===== config.mk =====
export PLATFORM = asap7
export DESIGN_NAME = multicycle_control
export DESIGN_NICKNAME = d
export VERILOG_FILES = /design/src/rtl/multicycle_control.sv
export SDC_FILE = /design/constraint.sdc
export NUM_CORES = 1
export LEC_CHECK = 0
export ABC_AREA = 1
export BUFFER_PORTS_ARGS = -buffer_cell BUFx2_ASAP7_75t_R
export CORE_MARGIN = 1.5
export CORE_UTILIZATION = 43
export CORNER = BC
export CTS_CLUSTER_SIZE = 28
export DETAILED_ROUTE_END_ITERATION = 7
export PLACE_DENSITY = 0.75
export SLEW_MARGIN = 10
export SYNTH_ARGS = -nofsm -noshare
export SYNTH_HDL_FRONTEND = slang
export SYNTH_SLANG_ARGS = --single-unit

===== constraint.sdc =====
# times in ps, capacitances in fF
create_clock -name clock -period 270 [get_ports clock]
set_input_delay 27 -clock clock [delete_from_list [all_inputs] [get_ports clock]]
set_output_delay 27 -clock clock [all_outputs]
set_load 10 [all_outputs]

===== src/rtl/multicycle_control.sv =====
// Moore control sequencer for the multicycle MIPS datapath. Outputs decode the current state with no added latency.
// Waits in FETCH/MEMRD/MEMWR until mem_ready; reset forces FETCH at once and masks every write enable.
module multicycle_control #(
    parameter int STATE_W = 4
) (
    input  logic               clock,
    input  logic               reset,
    input  logic [5:0]         opcode,
    input  logic               zero,
    input  logic               mem_ready,
    output logic               pc_write,
    output logic               pc_write_cond,
    output logic [1:0]         pc_source,
    output logic               i_or_d,
    output logic               mem_read,
    output logic               mem_write,
    output logic               ir_write,
    output logic               alu_src_a,
    output logic [1:0]         alu_src_b,
    output logic [1:0]         alu_op,
    output logic               reg_write,
    output logic               reg_dst,
    output logic               mem_to_reg,
    output logic               retire,
    output logic               illegal_op,
    output logic [STATE_W-1:0] state
);

    localparam logic [5:0] OP_R    = 6'b000000;
    localparam logic [5:0] OP_LW   = 6'b100011;
    localparam logic [5:0] OP_SW   = 6'b101011;
    localparam logic [5:0] OP_BEQ  = 6'b000100;
    localparam logic [5:0] OP_J    = 6'b000010;
    localparam logic [5:0] OP_ADDI = 6'b001000;

    typedef enum logic [3:0] {
        S_FETCH  = 4'd0,
        S_DECODE = 4'd1,
        S_MEMADR = 4'd2,
        S_MEMRD  = 4'd3,
        S_MEMWB  = 4'd4,
        S_MEMWR  = 4'd5,
        S_EXEC   = 4'd6,
        S_RWB    = 4'd7,
        S_BRANCH = 4'd8,
        S_JUMP   = 4'd9,
        S_ADDIEX = 4'd10,
        S_ADDIWB = 4'd11
    } state_t;

    state_t r_state;
    // LW/SW choice is captured in DECODE so later opcode changes cannot steer MEMADR.
    logic   r_is_sw;

    logic       w_pc_write, w_pc_write_cond, w_ir_write, w_reg_write, w_mem_write;
    logic       w_retire, w_illegal;
    logic       w_legal;
    logic       w_unused_zero;

    assign w_unused_zero = zero;
    assign w_legal = (opcode == OP_R)   || (opcode == OP_LW) || (opcode == OP_SW) ||
                     (opcode == OP_BEQ) || (opcode == OP_J)  || (opcode == OP_ADDI);

    always_ff @(posedge clock or posedge reset) begin
        if (reset) begin
            r_state <= S_FETCH;
            r_is_sw <= 1'b0;
        end else begin
            case (r_state)
                S_FETCH:  if (mem_ready) r_state <= S_DECODE;
                S_DECODE: begin
                    r_is_sw <= (opcode == OP_SW);
                    case (opcode)
                        OP_LW, OP_SW: r_state <= S_MEMADR;
                        OP_R:         r_state <= S_EXEC;
                        OP_BEQ:       r_state <= S_BRANCH;
                        OP_J:         r_state <= S_JUMP;
                        OP_ADDI:      r_state <= S_ADDIEX;
                        default:      r_state <= S_FETCH;
                    endcase
                end
                S_MEMADR: r_state <= r_is_sw ? S_MEMWR : S_MEMRD;
                S_MEMRD:  if (mem_ready) r_state <= S_MEMWB;
                S_MEMWR:  if (mem_ready) r_state <= S_FETCH;
                S_EXEC:   r_state <= S_RWB;
                S_ADDIEX: r_state <= S_ADDIWB;
                default:  r_state <= S_FETCH;
            endcase
        end
    end

    always_comb begin
        w_pc_write      = 1'b0;
        w_pc_write_cond = 1'b0;
        w_ir_write      = 1'b0;
        w_reg_write     = 1'b0;
        w_mem_write     = 1'b0;
        w_retire        = 1'b0;
        w_illegal       = 1'b0;
        pc_source       = 2'b00;
        i_or_d          = 1'b0;
        mem_read        = 1'b0;
        alu_src_a       = 1'b0;
        alu_src_b       = 2'b00;
        alu_op          = 2'b00;
        reg_dst         = 1'b0;
        mem_to_reg      = 1'b0;
        case (r_state)
            S_FETCH: begin
                mem_read   = 1'b1;
                alu_src_b  = 2'b01;
                w_ir_write = mem_ready;
                w_pc_write = mem_ready;
            end
            S_DECODE: begin
                alu_src_b = 2'b11;
                w_illegal = ~w_legal;
            end
            S_MEMADR, S_ADDIEX: begin
                alu_src_a = 1'b1;
                alu_src_b = 2'b10;
            end
            S_MEMRD: begin
                mem_read = 1'b1;
                i_or_d   = 1'b1;
            end
            S_MEMWB: begin
                w_reg_write = 1'b1;
                mem_to_reg  = 1'b1;
                w_retire    = 1'b1;
            end
            S_MEMWR: begin
                w_mem_write = 1'b1;
                i_or_d      = 1'b1;
                w_retire    = mem_ready;
            end
            S_EXEC: begin
                alu_src_a = 1'b1;
                alu_op    = 2'b10;
            end
            S_RWB: begin
                w_reg_write = 1'b1;
                reg_dst     = 1'b1;
                w_retire    = 1'b1;
            end
            S_ADDIWB: begin
                w_reg_write = 1'b1;
                w_retire    = 1'b1;
            end
            S_BRANCH: begin
                alu_src_a       = 1'b1;
                alu_op          = 2'b01;
                w_pc_write_cond = 1'b1;
                pc_source       = 2'b01;
                w_retire        = 1'b1;
            end
            S_JUMP: begin
                w_pc_write = 1'b1;
                pc_source  = 2'b10;
                w_retire   = 1'b1;
            end
            default: ;
        endcase
    end

    assign pc_write      = w_pc_write      & ~reset;
    assign pc_write_cond = w_pc_write_cond & ~reset;
    assign ir_write      = w_ir_write      & ~reset;
    assign reg_write     = w_reg_write     & ~reset;
    assign mem_write     = w_mem_write     & ~reset;
    assign retire        = w_retire        & ~reset;
    assign illegal_op    = w_illegal       & ~reset;
    assign state         = STATE_W'(r_state);

endmodule


# == After elaboration in Yosys (flattened, before gate mapping) ==
# Index checks and enable logic that the tools add are counted.
# word_totals
regBits,5
word_cells,66
# op_classes
eq_ne,19
muxes,21
bitwise_logic,9
reduce_logical,15
# ops
cell,n
4-bit one-hot mux with 7 select lines,1
4-bit one-hot mux with 5 select lines,1
4-bit by 3-bit == test with 1-bit output (second input constant),4
4-bit == test (second input constant),4
6-bit == test (second input constant),2
4-bit 2-to-1 mux,3
1-bit 2-to-1 mux,10
4-bit by 2-bit == test with 1-bit output (second input constant),2
2-bit one-hot mux with 2 select lines,2
2-bit OR reduction,4
1-bit bitwise AND,7
6-bit by 2-bit == test with 1-bit output (second input constant),1
6-bit by 3-bit == test with 1-bit output (second input constant),1
6-bit by 4-bit == test with 1-bit output (second input constant),1
6-bit logical NOT,1
2-bit != test (second input constant),3
2-bit one-hot mux with 3 select lines,1
1-bit logical OR,5
5-bit OR reduction,1
4-bit by 1-bit == test with 1-bit output (second input constant),1
4-bit logical NOT,1
1-bit one-hot mux with 2 select lines,2
4-bit OR reduction,1
3-bit 2-to-1 mux,1
3 further kinds,4

# == Logic depth before layout (Yosys ltp) ==
# depth
ltp_word,9
mapped_depth,8
depth_no_buf,7

# == Worst setup path before layout ==
# No wires, ideal clock.
# synth_timing
kind,register to output
startpoint,register r_state[3] (netlist: state[3])
endpoint,output reg_write
arrival_time_ps,185.9
t_required_ps,243.0
setup_slack_ps,57.1
stages_incl_launch_ff,6
path_buffers,0
path_cell_list,DFFASRHQNx1 INVx4 NOR2x2 AND2x2 AOI21x1 NOR2x1
# synth_between
elab_chain_len,4
elab_cells_between_ends,6
cone_classes,eq/ne (3); mux (1); bitwise (1); reduce/logical (1)
# synth_rtl
element,line_no,text
from (decl),51,state_t r_state;
from (signal assigned),82,S_MEMADR: r_state <= r_is_sw ? S_MEMWR : S_MEMRD;
4-bit == test or 4-bit by 3-bit == test with 1-bit output (tied branches),108,case (r_state)
3-bit OR reduction (no line) (*),n/a,
1-bit 2-to-1 mux (*),108,
1-bit bitwise AND (*),169,assign reg_write = w_reg_write & ~reset;
to (decl),21,"output logic reg_write,"
# Mark *: on every way between the ends. The rest lies on a longest branch, timed or not.

# == Worst setup path in the final report ==
# layout_timing
startpoint,register r_state[0] (netlist: state[0])
endpoint,output illegal_op
# layout_between
elab_chain_len,3
# layout_rtl
element,line_no,text
4-bit by 1-bit == test with 1-bit output,108,
1-bit 2-to-1 mux,108,
1-bit bitwise AND,172,assign illegal_op = w_illegal & ~reset;
to (decl),25,"output logic illegal_op,"
# No other way between the ends.

==> metrics <==
run status=completed; CTS Sinks=5; area delta synth->final=28.8%; asr flop ratio synth=1.00; DIE AREA=66.8 µm²; number of rows in the core area=18; total vias in the final route=924; Vias per Instance=5.50; share of total power in the clock network=0.057; period utilization=0.905; main combinational cell family by area after synthesis=simple AND/OR/NAND/NOR gates; post-detailed-placement half-perimeter wirelength=231 µm; highest fanout seen on the critical path=7; number of nets at the end of the flow=143; Final Power=0.000529 W; final cell area excluding filler cells=14.8 µm²; die width=8.17 µm; hold crit path type=input port to asynchronous set/reset pin; area share of the leading cell type in the synthesized netlist=0.165; complex-gate fraction of the synthesized area=0.165; Commonest cells post-synth=NOR2x1_ASAP7_75t_R (16), NAND2x1_ASAP7_75t_R (13), NAND2x2_ASAP7_75t_R (6), NOR2x2_ASAP7_75t_R (6); core outline area=24.9 µm²; number of failing hold endpoints at the final stage=0; initial drt markers=19; Avg Synthesized Cell Area=0.120 µm²; summed negative setup slack over all endpoints=0 ps; leading register cell type out of synthesis=DFFASRHQNx1_ASAP7_75t_R; # diodes=0; Yosys warnings=1; layer carrying the most global-route usage=M3; number of input and output port buffers inserted=30; fraction of final layout cells with drive strength greater than 1=0.485; Placement Cell Area=14.5 µm²; ordered list of cells on the worst path=NOR2x2 -> NAND2x1 -> NOR2x1 -> AND3x1 -> AND2x2 -> BUFx2; Yosys reg bits=5; most used standard cell by instance count after synthesis=NOR2x1_ASAP7_75t_R; Internal Power=0.000180 W; number of buffers inserted during clock tree synthesis=3; Critical Path Start=state[0]$_DFFE_PP0P_; total setup violations reported at the end of the flow=0; max-capacitance violation count=0; count of different cell masters after synthesis=30; pin count of the biggest net entering global routing=9; via count of the first global-routing pass=948; element type at the critical path start=flop; maximum achievable frequency=4090 MHz; effective utilization at floorplan=0.461; worst-skew pair later-pin latency=26 ps; largest vdd supply drop=13.0 mV; master of the slowest instance on the critical path=DFFASRHQNx1_ASAP7_75t_R; Comb power frac=0.815; delay of the slowest cell on the worst path=74 ps; fraction of synthesized cell area in xor and xnor cells=0.0139; Relative slew margins=0.745; count of instances resized after the clock tree is built=0; M3 Resource Use GR=0.109; drc violations=0; switching portion of total power=0.659; Total GRT Usage=0.0487; number of routed nets with antenna violations=0; die height=8.17 µm; final weighted congestion of routability-driven global placement=0.490; category of the worst setup path capture point=primary output; data arrival at the endpoint of the critical path=217 ps; first-pass GRT wire length=429 µm; sequential share of the synthesized area=0.165; power density over the cells=35700 nW/µm²; clock slew seen by the registers of the worst setup and hold paths=9 ps; classification of the worst setup path=flop to primary output; Overflow after GRT=0; leakage component of the power=9.15 nW; first drt pass iteration count=2; Reg-to-Reg Start=state[1]$_DFFE_PP0P_; routed length per instance=1.49 µm; Syn Inst Count=96; Worst Skew=1.10 ps; synthesized-area fraction occupied by and/or/nand/nor cells=0.530; power dissipated by switching net loads=0.000348 W; Post-CTS Setup Inserts=0; hold buffers post-CTS=0; most area-consuming cells after synthesis=DFFASRHQNx1_ASAP7_75t_R (16%), NOR2x1_ASAP7_75t_R (12%), NAND2x1_ASAP7_75t_R (9.9%); RSZ-0062 raised after global routing=no; Filler Cell Count=151; slew at the pin with the worst max-slew slack=81.5 ps; post-layout min period=244 ps; synthesized area=11.5 µm²; routed wire length=251 µm; clock tree from TritonCTS=done; final core utilization=0.594; number of levels the H-tree was split into=1; count of final max-slew check failures=0; M4 track demand over resource=0.0189; sequential fraction of design power=0.127; CTS Root Buffer Type=BUFx2_ASAP7_75t_R; Crit path required time=243 ps; maximum root-to-sink buffer count=2; Boundary Pins=32; share of synthesized cell area in full adder, half adder and majority cells=0; Global Route M2 Usage=0.0960; cell type contributing the most total cell area after synthesis=DFFASRHQNx1_ASAP7_75t_R
[kinds of logic (layout without fill, tap and decap cells)]
family | after synthesis | count (layout)
and+or+nand+nor | 57 | 57
DFF | 5 | 5
buffers and inverters | 16 | 48
xor gates and xnor gates | 1 | 1
other | 1 | 5
AOI/OAI and AO/OA | 16 | 16
[critical path, delay by kind of cell, from the launching register on]
family	cells	cell delay, ps
and+or+nand+nor	5	90
DFF	1	74
buffers and inverters	1	24
[registers in the layout, summed over array words and instances (netlist names)]
| name | cells |
|---|---|
| r_is_sw | 1 |
| state | 4 |
[metrics by stage]
stage	hold WS, ps	cells	setup slack [ps]
2_1_floorplan	24.4	100	57.1
3_3_place_gp	43.3	164	55.2
3_5_place_dp	43.3	164	54.9
4_1_cts	19.8	168	26.1
5_1_grt	19.7	168	19.6
6_report	20.0	168	25.6
[per-layer routing]
metal  routed length (µm)  share of wire  up-vias
M1                      -              -      370
M2                     88           0.35      491
M3                    135           0.54       44
M4                     18          0.072       19
M5                      8          0.032        0
M6                      0              0        0
M7                      0              0        -
[placed cells by master, fill, tap and decap left out]
cell type	synthesis	layout
NAND3x1_ASAP7_75t_R	2	2
OAI21x1_ASAP7_75t_R	4	4
AND2x2_ASAP7_75t_R	4	4
AND2x4_ASAP7_75t_R	2	2
INVx5_ASAP7_75t_R	1	1
AND4x1_ASAP7_75t_R	1	1
TIEHIx1_ASAP7_75t_R	1	5
NAND2x1_ASAP7_75t_R	13	13
BUFx3_ASAP7_75t_R	0	1
AO21x1_ASAP7_75t_R	3	3
OAI22x1_ASAP7_75t_R	2	2
XNOR2x2_ASAP7_75t_R	1	1
DFFASRHQNx1_ASAP7_75t_R	5	5
NOR2x2_ASAP7_75t_R	6	6
AO221x1_ASAP7_75t_R	1	1
INVx1_ASAP7_75t_R	4	4
NAND2x2_ASAP7_75t_R	6	6
INVx11_ASAP7_75t_R	1	1
INVx2_ASAP7_75t_R	4	4
AND3x1_ASAP7_75t_R	4	4
OR3x1_ASAP7_75t_R	1	1
AND3x4_ASAP7_75t_R	1	1
INVx3_ASAP7_75t_R	2	2
NOR2x1_ASAP7_75t_R	16	16
OR4x1_ASAP7_75t_R	1	1
BUFx2_ASAP7_75t_R	1	34
INVx4_ASAP7_75t_R	1	1
AOI22x1_ASAP7_75t_R	1	1
AOI21x1_ASAP7_75t_R	5	5
[power groups by stage]
stage / Combinational (W) / Sequential (W) / Clock [W]
2_1_floorplan: 0.000401 / 0.0000478 / 0
3_3_place_gp: 0.000432 / 0.0000676 / 0
3_5_place_dp: 0.000434 / 0.0000678 / 0
4_1_cts: 0.000435 / 0.0000675 / 0.0000305
5_1_grt: 0.000446 / 0.0000685 / 0.0000315
6_report: 0.000431 / 0.0000674 / 0.0000302
[final timing paths]
kind | end | slack (ps) | cells past startpoint
min in group clock | r_is_sw$_DFFE_PP0P_ | 20 | 3
setup / recovery | illegal_op | 26 | 6
setup reg to reg | state[2]$_DFFE_PP0P_ | 76 | 8
hold / removal | state[2]$_DFFE_PP0P_ | 20 | 2
hold reg to reg | r_is_sw$_DFFE_PP0P_ | 43 | 1
max in group asynchronous | state[3]$_DFFE_PP0P_ | 236 | 2
[layout make-up]
| class | instances | area [µm²] | share of cell area |
|---|---|---|---|
| timing repair buffer | 31 | 2.27 | 0.154 |
| tie | 5 | 0.219 | 0.0148 |
| clock buffer | 4 | 0.292 | 0.0197 |
| sequential | 5 | 1.90 | 0.128 |
| inverter | 13 | 0.933 | 0.0630 |
| tap | 36 | 1.05 | 0.0709 |
| multi-input combinational | 74 | 8.15 | 0.550 |
Power figures use the tool's default switching activity.
